==> config.mk <==
export PLATFORM = ihp-sg13g2
export DESIGN_NAME = sync_fifo
export DESIGN_NICKNAME = d
export VERILOG_FILES = /design/src/rtl/sync_fifo.sv
export SDC_FILE = /design/constraint.sdc
export NUM_CORES = 1
export LEC_CHECK = 0
export BUFFER_PORTS_ARGS = -buffer_cell sg13g2_buf_2
export CAP_MARGIN = 20
export CORE_ASPECT_RATIO = 1.75
export CORE_MARGIN = 18
export CORE_UTILIZATION = 50
export CTS_CLUSTER_SIZE = 7
export DETAILED_ROUTE_END_ITERATION = 10
export PLACE_DENSITY = 0.69
export SETUP_SLACK_MARGIN = 0.1
export SYNTH_ARGS = -nofsm -noshare
export SYNTH_HDL_FRONTEND = slang
export SYNTH_SLANG_ARGS = --single-unit
export TNS_END_PERCENT = 50
==> constraint.sdc <==
create_clock -name CLK -period 2.3 [get_ports CLK]
set_clock_uncertainty 0.15 [all_clocks]
set_input_delay 0.115 -clock CLK [delete_from_list [all_inputs] [get_ports CLK]]
set_output_delay 0.115 -clock CLK [all_outputs]
set_load 0.05 [all_outputs]
==> src/rtl/sync_fifo.sv <==
// rtl/sync_fifo.sv - single-clock byte FIFO with registered Empty/Full flags (optional FIFO_ERR_EN error flags)
module sync_fifo #(
    parameter  int WIDTH  = 8,
    parameter  int DEPTH  = 16,
    localparam int ADDR_W = $clog2(DEPTH)
) (
    input  logic             CLK,
    input  logic             RST,
    input  logic [WIDTH-1:0] Din,
    input  logic             WR_EN,
    input  logic             RD_EN,
    output logic [WIDTH-1:0] Dout,
    output logic             Empty,
`ifdef FIFO_ERR_EN
    output logic             Full,
    output logic             Overflow,
    output logic             Underflow
`else
    output logic             Full
`endif
);

    localparam logic [ADDR_W:0]   CNT_FULL = DEPTH[ADDR_W:0];
    localparam logic [ADDR_W:0]   CNT_ONE  = {{ADDR_W{1'b0}}, 1'b1};
    localparam logic [ADDR_W-1:0] PTR_ONE  = {{(ADDR_W-1){1'b0}}, 1'b1};

    logic [WIDTH-1:0]  mem [DEPTH];

    logic [ADDR_W-1:0] wr_ptr_q, wr_ptr_d;
    logic [ADDR_W-1:0] rd_ptr_q, rd_ptr_d;
    logic [ADDR_W:0]   count_q, count_d;
    logic [WIDTH-1:0]  dout_q, dout_d;
    logic              empty_q, empty_d;
    logic              full_q, full_d;

    logic              wr_ok;
    logic              rd_ok;

    // Requests are qualified against the registered flags, so a simultaneous
    // request on an empty FIFO degenerates to write-only and on a full FIFO to read-only.
    always_comb begin
        wr_ok = WR_EN && !full_q;
        rd_ok = RD_EN && !empty_q;
    end

    // Next-state for pointers, occupancy, read data and flags.
    always_comb begin
        wr_ptr_d = wr_ptr_q;
        rd_ptr_d = rd_ptr_q;
        count_d  = count_q;
        dout_d   = dout_q;
        if (wr_ok) begin
            wr_ptr_d = wr_ptr_q + PTR_ONE;
        end
        if (rd_ok) begin
            rd_ptr_d = rd_ptr_q + PTR_ONE;
            dout_d   = mem[rd_ptr_q];
        end
        case ({wr_ok, rd_ok})
            2'b10:   count_d = count_q + CNT_ONE;
            2'b01:   count_d = count_q - CNT_ONE;
            default: count_d = count_q;
        endcase
        empty_d = (count_d == '0);
        full_d  = (count_d == CNT_FULL);
    end

    // Storage is deliberately not reset; only the pointers define validity.
    always_ff @(posedge CLK) begin
        if (wr_ok) begin
            mem[wr_ptr_q] <= Din;
        end
    end

    // Control state and registered outputs.
    always_ff @(posedge CLK or negedge RST) begin
        if (!RST) begin
            wr_ptr_q <= '0;
            rd_ptr_q <= '0;
            count_q  <= '0;
            dout_q   <= '0;
            empty_q  <= 1'b1;
            full_q   <= 1'b0;
        end else begin
            wr_ptr_q <= wr_ptr_d;
            rd_ptr_q <= rd_ptr_d;
            count_q  <= count_d;
            dout_q   <= dout_d;
            empty_q  <= empty_d;
            full_q   <= full_d;
        end
    end

    assign Dout  = dout_q;
    assign Empty = empty_q;
    assign Full  = full_q;

`ifdef FIFO_ERR_EN
    logic overflow_q, overflow_d;
    logic underflow_q, underflow_d;

    // Sticky error flags: once a rejected request is seen it stays flagged until reset.
    always_comb begin
        overflow_d  = overflow_q  || (WR_EN && full_q);
        underflow_d = underflow_q || (RD_EN && empty_q);
    end

    // Error flag registers.
    always_ff @(posedge CLK or negedge RST) begin
        if (!RST) begin
            overflow_q  <= 1'b0;
            underflow_q <= 1'b0;
        end else begin
            overflow_q  <= overflow_d;
            underflow_q <= underflow_d;
        end
    end

    assign Overflow  = overflow_q;
    assign Underflow = underflow_q;
`endif

endmodule

; ---- Word level (Yosys, flattened, before mapping)
; Memories as Yosys holds them, arrays and structs flattened. A register that Yosys moved wholly into a read port is not among the register bits.
; Index checks and enable logic that the tools add are counted.
[totals]
register_bits = 15
mem_bits_rw = 128
input_bits = 12
output_inout_bits = 10
wordCells = 22
mem_count = 1
[mem_list]
columns = name, depth, word_bits, read_ports, rd_ports_with_merged_regs, wr, line
row1 = mem, 16, 8, 1, 1, 1, 27  ; logic [WIDTH-1:0] mem [DEPTH];
[op_classes]
add_sub_neg = 4
eq_ne = 3
n_mux = 3
n_reduce_logical = 6
[op_table]
columns = op, count
row1 = case mux 5 bit (2 select lines), 1
row2 = adder 4 x 1 -> 4 bit (second input constant), 2
row3 = adder 5 x 1 -> 5 bit (second input constant), 1
row4 = equality test 5 bit (second input constant), 1
row5 = logical NOT 5 bit, 1
row6 = subtractor 5 x 1 -> 5 bit (second input constant), 1
row7 = logical NOT 1 bit, 3
row8 = equality test 2 x 1 -> 1 bit (second input constant), 1
row9 = equality test 2 bit (second input constant), 1
row10 = logical AND 1 bit, 2
row11 = two-way mux 1 bit, 2

; ---- Longest topological paths before layout
; Gate-level depths: netlist of run 1.
[depth]
depth_word = 5
depth_mapped = 6
depth_no_buf = 4

; ---- Worst setup path after synthesis of run 1
; OpenSTA, ideal clock, no wires.
[synth_path]
kind = register -> register
from = reg full_q (netlist: Full)
to = mem mem[15][0]
setup_ns = 0.122
arrival_ns = 1.045
required_time_ns = 2.028
slack_ns = 0.983
path_stages_with_launch = 7
path_buffers = 2
period_less_slack_ns = 1.317
path_cell_list = dfrbpq_1 nor2b_2 buf_8 nand4_1 nor2_2 buf_8 mux2_1
[synth_between]
elab_chain_cells = 4
[synth_lines]
columns = element, line
row1 = start: declaration, 34  ; logic full_q, full_d;
row2 = start signal: assignment, 90  ; full_q <= full_d;
row3 = logical NOT 1 bit, 42  ; wr_ok = WR_EN && !full_q;
row4 = logical AND 1 bit, 42
row5 = two-way mux 1 bit, 70  ; if (wr_ok) begin
row6 = two-way mux 1 bit (implied by the code), 71  ; mem[wr_ptr_q] <= Din;
row7 = end: declaration, 27
; No other way between the ends.

; ---- Worst setup path after layout of run 1
[layout_path]
from = reg wr_ptr_q[1]
to = mem mem[2][6]
[layout_rtl]
columns = element, line
row1 = start: declaration, 29  ; logic [ADDR_W-1:0] wr_ptr_q, wr_ptr_d;
row2 = start signal: assignment, 85  ; wr_ptr_q <= wr_ptr_d;
; No word-level cell before the write port.

==> summary.md, run 1 <==
| Metric | Value |
|---|---|
| Shortest period the worst path allows | about 1.6 ns |
| Synth Flop Type | dfrbpq_1 |
| Kind of critical path | register to register |
| TritonCTS clock tree | done |
| Commonest non-fill, non-tap cell in the layout | mux2_1 |
| First-pass DRT Iterations | 4 |
| Inst Count DP | 650 |
| WL Metal2 | 12500 um |
| Max FO, Critical Path | 8 |
| Post-Syn Instances | between 500 and 600 |
| Hpwl dp | approximately 16000 um |
| GPL Wtd Cong | approximately 0.45 |
| Setup bufs post-CTS | 0 |
| Top cell type by total area after synthesis | dfrbpq_1 |
| Routed wl Metal3 | 8460 um |
| Post-route ant nets | 0 |
| Pleak | around 750 nW |
| Fill cells | ~1200 |
| Slowest stage cell, crit path | nand2b_1 |
| Clk sink count | ~150 |
| Worst setup path start | wr_ptr_q[1] |
| Slew headroom | 0.802 |
| Layout cell share with drive strength beyond 1 | 0.107 |
| Reg2reg path depth | 4 |
| Detailed Route WL | 21300 um |
| Flops & latches, synth | about 150 |
| PortBufs | 21 |
| VDD IR max | between 6 and 7 mV |
| Top delay family on crit path | simple AND/OR/NAND/NOR gates |
| Clock root buffer | buf_8 |
| Row Count | 56 |
| Syn avg cell area | roughly 26 um^2 |
| Outcome | finished, violations left |
| Hold buffers post-CTS | 11 |
| Pins over their fanout limit | 1 |
| Initial Util | 0.506 |
| Critical Path AT | between 1.5 and 2 ns |
| Core area | ~0.026 mm^2 |
| Drt drc | 0 |
| Seq/Total Area, Yosys | 0.572 |
| Crit Reg-Reg Endpoint | mem[2][6] |
| Worst hold endpoint | Dout[4] |
| DIE AREA | just under 0.04 mm^2 |
| Critical path, cell by cell | buf_1 > nand3_1 > nand2b_1 > mux2_1 |
| Ys Warns | 1 |
| # Taps | 0 |
| Top cell type's share of synthesized area | 0.572 |
| Crit path required time | roughly 2.4 ns |
| Setup TNS | 0 ns |
| Final Net Count | 724 |
| Grt total ovfl | 0 |
| Slowest stage delay, CP | about 0.48 ns |
| Largest cells by area after synthesis | dfrbpq_1 (57%), mux2_1 (24%), mux4_1 (6.8%) |
| RSZ-0062 raised after global routing | no |
| Die X | roughly 160 um |
| Final Hold Viols | 0 |
| CTS resizes | 0 |
| Setup crit start kind | register |
| Routed length on Metal4 | between 300 and 400 um |
| Avg WL per Cell | around 30 um |
| Origin of the worst min-delay path | Dout[4] |
| Antenna diodes | 0 |
| DIE HEIGHT | 249 um |
| Avg Vias per Cell | 6.02 |
| Period utilization | 0.687 |
| Initial antenna violation count | 0 |
| Critical path buffers and inverters | 1 |
| Total GRT Usage | 0.0774 |
| Finished Layout Cells | about 720 |
| Clock Pin Slew Worst Setup and Hold Paths | approximately 0.03 ns |
| Worst hold-check path type | register to register |
| CTS Buf Count | between 40 and 50 |
| Final cell utilization of the core | 0.609 |
| Initial DRC Count | between 200 and 250 |
| Worst-Skew Late Latency | around 0.37 ns |
| Reg2reg setup slack | slightly above 0.7 ns |
| Failing checks | fanout limit |
| Max-Cap Viols | 0 |
| Clk buf depth | 3 |
| Hold depth | 2 |
| First-pass GRT wire length | 33600 um |
| Max Freq | between 600 and 700 MHz |
| PwrDens | ~740 mW/mm^2 |
| Largest net degree at the start of global routing | 17 |
| Commonest cells after routing, fill and taps aside | mux2_1 (168), dfrbpq_1 (151), tiehi (128), buf_1 (47), buf_8 (33) |
| RR Startpoint | wr_ptr_q[1] |
| Vias in the first global route | between 4000 and 5000 |
| Worst Setup End Kind | register |
| Number of library cell types mapped by synthesis | 32 |
| Power, Total | approximately 0.011 W |
| Tightest Pin Transition | roughly 0.50 ns |
| Synthesized area | between 0.01 and 0.015 mm^2 |
| Fin. max-slew vios | 0 |
| Setup Viol. Count Final | 0 |
| # IOs | 22 |
| H-tree levels | 5 |
| Total number of vias | roughly 4300 |
| Synthesis-to-layout area growth | 20.5% |
-- worst max path at each step --
stage / to / cells past startpoint
after CTS: mem[2][2] / 4
final: mem[2][6] / 4
after detailed placement: mem[1][1] / 6
after global routing: mem[2][0] / 4
after global placement: Dout[2] / 6
after floorplan: mem[15][0] / 6
-- routing by layer --
| metal | share of wire | track usage |
|---|---|---|
| Metal2 | 0.59 | 0.204 |
| Metal3 | 0.40 | 0.113 |
| Metal4 | 0.017 | 0.000792 |
| Metal5 | 0 | 0 |
-- per-stage QoR --
stage	hold WS, ns	setup WS [ns]	area, um^2
2_1_floorplan	0.0620	0.983	13900
3_3_place_gp	0.151	0.741	13900
3_5_place_dp	0.146	0.699	13900
4_1_cts	0.150	0.712	15600
5_1_grt	0.147	0.594	15600
6_report	0.155	0.719	15600
-- worst min-delay path: cells and delay by family (launching register included) --
kind,cells,cell delay (ns)
flops,1,0.17
compound gates,1,0.06
buf+inv,1,0.04
-- sequential cells by signal, indices dropped and copies added (netlist names) --
signal    count
Dout          8
Empty         1
Full          1
count_q       5
mem         128
rd_ptr_q      4
wr_ptr_q      4
-- cell usage after synthesis, types with 3 or more instances --
master and n:
a22oi_1 8, buf_1 27, buf_2 16, buf_4 7, buf_8 5, dfrbpq_1 151
inv_1 14, mux2_1 168, mux4_1 23, nand2_1 12, nand2b_1 3, nand3_1 5
nand3b_1 3, nand4_1 4, nor2_1 10, nor3_1 9, nor4_1 4, o21ai_1 7
xnor2_1 12
-- logic make-up (layout without fill, tap and decap cells) --
logic type | count (synthesis) | count (layout) | share of synthesized area
xor+xnor | 12 | 12 | 0.0135
mux | 191 | 191 | 0.303
flops | 151 | 151 | 0.572
compound gates | 20 | 20 | 0.0161
buf+inv | 69 | 154 | 0.0492
simple gates | 63 | 63 | 0.0460
other cells | 1 | 128 | 0.000561
-- area by class of cell --
type                    count  area [um^2]  share of cell area
inverters                  14         76.2             0.00489
clock inverters             9         49.0             0.00314
tie cells                 128          929              0.0596
multi-input cells         286         4900               0.314
flip-flops and latches    151         7400               0.474
repair buffers             82          738              0.0473
clock buffers              49         1500              0.0964
-- power by group --
group | switching, W | total, W | internal, W
combinational | 0.00108 | 0.00275 | 0.00167
sequential | 0.000501 | 0.00578 | 0.00528
clock | 0.000889 | 0.00296 | 0.00207
Note: power is estimated with default switching activity, not from simulation.
==> inputs of run 2 (changes only) <==
- clock period: 2.3 -> 1.55 ns (I/O delays scaled with it)
==> run 2 against run 1 <==
Against the previous run:
- the flow still finishes with violations (fanout limit)
- largest cell class unchanged
- fmax rose by 14%
- total power grew 50%
- global-route usage is 0.18 points higher
- hold slack got worse by 0.0054 ns
==> summary.md, run 2 (synthesis results as in run 1) <==
| Metric | Value |
|---|---|
| Outcome | finished, violations left |
| Failing checks | fanout limit |
| Largest register FFs | 128 |
| Core area | 0.0256 mm^2 |
| Max FO, Critical Path | 7 |
| Inst Count DP | approximately 660 |
| Critical Path AT | around 1.5 ns |
| RSZ-0062 raised after global routing | yes |
| Final Hold Viols | 0 |
| TritonCTS clock tree | done |
| PwrDens | ~1100 mW/mm^2 |
| Top delay family on crit path | multiplexers |
| Routed wl Metal3 | 8630 um |
| Total number of vias | between 4000 and 5000 |
| Initial antenna violation count | 0 |
| VDD IR max | 16.4 mV |
| Critical path, cell by cell | buf_1 > mux2_1 > mux4_1 > a22oi_1 > o21ai_1 |
| CTS Buf Count | ~50 |
| First-pass GRT wire length | approximately 34000 um |
| Layout cell share with drive strength beyond 1 | 0.135 |
| Net Sw Power | about 0.0037 W |
| H-tree levels | 5 |
| Finished Layout Cells | about 730 |
| Final Net Count | ~730 |
| Commonest cells after routing, fill and taps aside | mux2_1 (168), dfrbpq_1 (151), tiehi (128), buf_2 (38), buf_8 (36) |
| Fill cells | around 1200 |
| Sequential share of power | 0.499 |
| Total GRT Usage | 0.0792 |
| Detailed Route WL | about 22000 um |
| Post-route ant nets | 0 |
| Pleak | roughly 740 nW |
| Dpl cell area | 0.0140 mm^2 |
| PortBufs | 21 |
| Initial DRC Count | 190 |
| Fin. max-slew vios | 0 |
| Slowest stage cell, crit path | dfrbpq_1 |
| DIE HEIGHT | between 200 and 250 um |
| Comb power frac | 0.245 |
| Drt drc | 0 |
| Setup Viol. Count Final | 0 |
| Kind of critical path | register to register |
| # IOs | 22 |
| Worst-Skew Late Latency | roughly 0.37 ns |
| Tightest Pin Transition | ~0.31 ns |
| Routed length on Metal4 | just over 400 um |
| Max Freq | around 720 MHz |
| Slew headroom | 0.878 |
| Crit path required time | roughly 1.6 ns |
| WL Metal2 | approximately 13000 um |
| Clock share of power | 0.256 |
| Period utilization | 0.891 |
| Largest Register | mem |
| Pins over their fanout limit | 1 |
| # Taps | 0 |
| Clock root buffer | buf_8 |
| Clk buf depth | 3 |
| Shortest period the worst path allows | about 1.4 ns |
| Switch share | 0.216 |
| Largest net degree at the start of global routing | 17 |
| Worst hold-check path type | primary input to async pin |
| Setup crit start kind | register |
| Worst Setup End Kind | register |
| Initial Util | 0.506 |
| Avg WL per Cell | ~30 um |
| Setup TNS | 0 ns |
| Die X | around 160 um |
| Clk sink count | between 150 and 200 |
| GPL Wtd Cong | between 0.4 and 0.5 |
| First-pass DRT Iterations | 4 |
| DIE AREA | about 0.039 mm^2 |
| Setup bufs post-CTS | 0 |
| Clock Pin Slew Worst Setup and Hold Paths | about 0.030 ns |
| Slowest stage delay, CP | ~0.28 ns |
| Vias in the first global route | about 4700 |
| Int Power | about 0.013 W |
| Hpwl dp | about 16000 um |
| Max-Cap Viols | 0 |
| Avg Vias per Cell | between 5 and 6 |
| Final cell utilization of the core | 0.615 |
| Antenna diodes | 0 |
| Commonest non-fill, non-tap cell in the layout | mux2_1 |
| Post-route cell area | 0.0158 mm^2 |
| Row Count | 56 |
| Power, Total | ~0.017 W |
| Critical path buffers and inverters | 1 |
| Synthesis-to-layout area growth | 21.7% |
| Grt total ovfl | 0 |
[run 2: cell types whose count changed in the layout (fill, tap and decap cells not counted), sizes merged]
cell,previous run,this run
buf,120,128
[run 2: final timing paths]
path	startpoint	endpoint	slack [ns]	depth (start not counted)
max in group asynchronous	RST	Dout[1]	0.73	3
worst min register to register	Dout[0]	Dout[0]	0.16	2
worst min-delay path	RST	rd_ptr_q[3]	0.15	2
min in group CLK	Din[3]	mem[1][3]	0.15	3
worst max-delay path	rd_ptr_q[1]	Dout[4]	0.17	5
worst max register to register	rd_ptr_q[1]	Dout[4]	0.17	5
[run 2: area by class of cell]
cell class	count	area (um^2)	area share
timing repair buffer	90	893	0.0567
inverter	14	78.0	0.00495
sequential	151	7400	0.470
clock inverter	9	49.0	0.00311
tie	128	929	0.0590
multi-input combinational	286	4900	0.311
clock buffer	49	1500	0.0955
[run 2: what timing repair did]
item / in CTS / in global routing
hold endpoints to repair: 124 / 0
endpoints found under the setup margin: 0 / 3
resized for setup: 0 / 1
hold buffers: 11 / 0
[run 2: per-stage QoR]
step / hold slack (ns) / worst slack (ns)
after floorplan: 0.0245 / 0.233
after global placement: 0.142 / 0.186
after detailed placement: 0.145 / 0.137
after CTS: 0.130 / 0.147
after global routing: 0.136 / 0.0934
final: 0.149 / 0.169
[run 2: worst register-to-register path, stage by stage, from the launching register on]
cell and delay, ns:
dfrbpq_1 0.28, buf_1 0.23, mux2_1 0.21, mux4_1 0.22
a22oi_1 0.09, o21ai_1 0.07
[run 2: metal layers]
layer   track usage  up-vias  share of wire
Metal5            0        -        0.00050
Metal4            0        2          0.019
Metal3        0.111       78           0.39
Metal2        0.216     2022           0.59
Metal1            -     2257              -
[run 2: power by group through the flow]
stage	logic (W)	registers (W)	clock network [W]
3_5_place_dp	0.00418	0.00864	0
2_1_floorplan	0.00343	0.00839	0
5_1_grt	0.00452	0.00875	0.00463
4_1_cts	0.00424	0.00860	0.00444
6_report	0.00423	0.00859	0.00440
3_3_place_gp	0.00411	0.00857	0
==> inputs of run 3 (changes only) <==
--- a/config.mk
+++ b/config.mk
@@ -14,4 +14,5 @@
 export DETAILED_ROUTE_END_ITERATION = 10
+export GPL_ROUTABILITY_DRIVEN = 0
 export PLACE_DENSITY = 0.69
-export SETUP_SLACK_MARGIN = 0.1
+export SETUP_SLACK_MARGIN = 0.3
 export SYNTH_ARGS = -nofsm -noshare
--- a/constraint.sdc
+++ b/constraint.sdc
@@ -4,2 +4,2 @@
 set_output_delay 0.0775 -clock CLK [all_outputs]
-set_load 0.05 [all_outputs]
+set_load 0.01 [all_outputs]
==> run 3 against run 2 <==
Against the previous run:
- the flow still finishes with violations (fanout limit)
- largest cell class unchanged
- clock power hardly changed
- critical endpoint is now Dout[1]
- die area stayed put
- fmax is 10% higher
- worst setup slack better by 0.13 ns
- utilization is 1.3 points higher
- routed wire length is 2.0% higher
- total power is 0.40% higher
==> summary.md, run 3 (synthesis results as in run 1) <==
| Metric | Value |
|---|---|
| Outcome | finished, violations left |
| Failing checks | fanout limit |
| Drt drc | 0 |
| Clock root buffer | buf_8 |
| Kind of critical path | register to register |
| Critical Path AT | 1.35 ns |
| Fill cells | 1154 |
| Row Count | 56 |
| CTS Buf Count | between 40 and 50 |
| Largest register FFs | roughly 130 |
| RR Startpoint | rd_ptr_q[1] |
| Layout cell share with drive strength beyond 1 | 0.164 |
| Initial antenna violation count | 0 |
| Worst hold-check path type | primary input to async pin |
| Clock Pin Slew Worst Setup and Hold Paths | 0.03 ns |
| Die X | 158 um |
| VDD IR max | around 18 mV |
| Antenna diodes | 0 |
| Pleak | 733 nW |
| Final Net Count | between 700 and 800 |
| Worst Setup End Kind | register |
| Pins over their fanout limit | 1 |
| Avg Vias per Cell | about 6 |
| Core area | 0.0256 mm^2 |
| Initial DRC Count | ~210 |
| Total GRT Usage | 0.0798 |
| Clk buf depth | 3 |
| Worst-Skew Late Latency | between 0.3 and 0.4 ns |
| DIE HEIGHT | ~250 um |
| Final Hold Viols | 0 |
| Setup TNS | 0 ns |
| Synthesis-to-layout area growth | 24.2% |
| Largest net degree at the start of global routing | 17 |
| Detailed Route WL | between 20000 and 25000 um |
| Total number of vias | 4426 |
| Grt total ovfl | 0 |
| # Taps | 0 |
| Setup crit start kind | register |
| PortBufs | 21 |
| Tightest Pin Transition | just over 0.3 ns |
| Register area | roughly 0.0074 mm^2 |
| Vias in the first global route | around 4700 |
| RSZ-0062 raised after global routing | yes |
| Post-route ant nets | 0 |
| Largest Register | mem |
| Setup Viol. Count Final | 0 |
| Slew headroom | 0.880 |
| Footprint of the multi-input gates | slightly below 0.005 mm^2 |
| Commonest cells after routing, fill and taps aside | mux2_1 (168), dfrbpq_1 (148), tiehi (128), buf_8 (45), buf_1 (35) |
| Fin. max-slew vios | 0 |
| First-pass DRT Iterations | 4 |
| Max-Cap Viols | 0 |
| Period utilization | 0.809 |
| Reg2reg setup slack | 0.30 ns |
| Crit Reg-Reg Endpoint | Dout[1] |
| DIE AREA | 0.0392 mm^2 |
| Reg2reg path depth | 6 |
| Initial Util | 0.506 |
| First-pass GRT wire length | around 34000 um |
| Shortest period the worst path allows | between 1 and 1.5 ns |
| Avg WL per Cell | about 30 um |
| Final cell utilization of the core | 0.628 |
| Hpwl dp | 15800 um |
| Max FO, Critical Path | 6 |
| Max Freq | around 800 MHz |
| TritonCTS clock tree | done |
| Clk sink count | around 150 |
| PwrDens | between 1000 and 1500 mW/mm^2 |
| Crit path required time | between 1.5 and 2 ns |
| Commonest non-fill, non-tap cell in the layout | mux2_1 |
| # IOs | 22 |
| H-tree levels | 5 |
## run 3: layout make-up
class / count / share of cell area
clock inverter: 9 / 0.00305
timing repair buffer: 103 / 0.0737
sequential: 151 / 0.460
tie: 128 / 0.0578
clock buffer: 49 / 0.0935
multi-input combinational: 286 / 0.307
inverter: 14 / 0.00496
## run 3: timing repair
item                       CTS  global route
hold endpoints to repair   123             0
setup buffers                9             4
gates resized for setup     16            28
setup endpoints to repair  115           139
hold buffers                11             0
pin swaps                    3             5
## run 3: layer usage
metal,routed length [um],up-vias,share of wire,global-route usage
Metal3,8680,83,0.39,0.111
Metal4,427,0,0.019,0
Metal5,0,-,0,0
Metal2,13200,2056,0.59,0.218
Metal1,-,2287,-,-
## run 3: worst max-delay path by stage
stage                            from         end  slack (ns)
after floorplan                  Full  mem[15][0]        0.36
after global placement    rd_ptr_q[0]     Dout[4]        0.19
after detailed placement  rd_ptr_q[0]     Dout[4]        0.14
after CTS                        Full   mem[3][6]        0.27
after global routing             Full  mem[15][0]        0.24
final                     rd_ptr_q[1]     Dout[1]        0.30
## run 3: critical path, stage by stage, from the launching register on
cell and delay (ns):
dfrbpq_2 0.22, buf_8 0.11, buf_1 0.11, mux2_1 0.17, mux4_1 0.22, a22oi_1 0.10, o21ai_1 0.06
## run 3: metrics by stage
stage          hold WS, ns  cells  total power [W]  worst slack [ns]  area (um^2)
2_1_floorplan       0.0245    634           0.0117             0.359        13900
3_3_place_gp         0.142    658           0.0126             0.186        14000
3_5_place_dp         0.145    658           0.0127             0.137        14000
4_1_cts              0.130    736           0.0173             0.271        15900
5_1_grt              0.136    740           0.0180             0.239        16100
6_report             0.145    740           0.0173             0.296        16100
## run 3: where the power goes
group / internal [W] / total (W) / switching (W)
clock: 0.00307 / 0.00441 / 0.00133
combinational: 0.00271 / 0.00428 / 0.00157
sequential: 0.00785 / 0.00860 / 0.000751
total: 0.0136 / 0.0173 / 0.00366
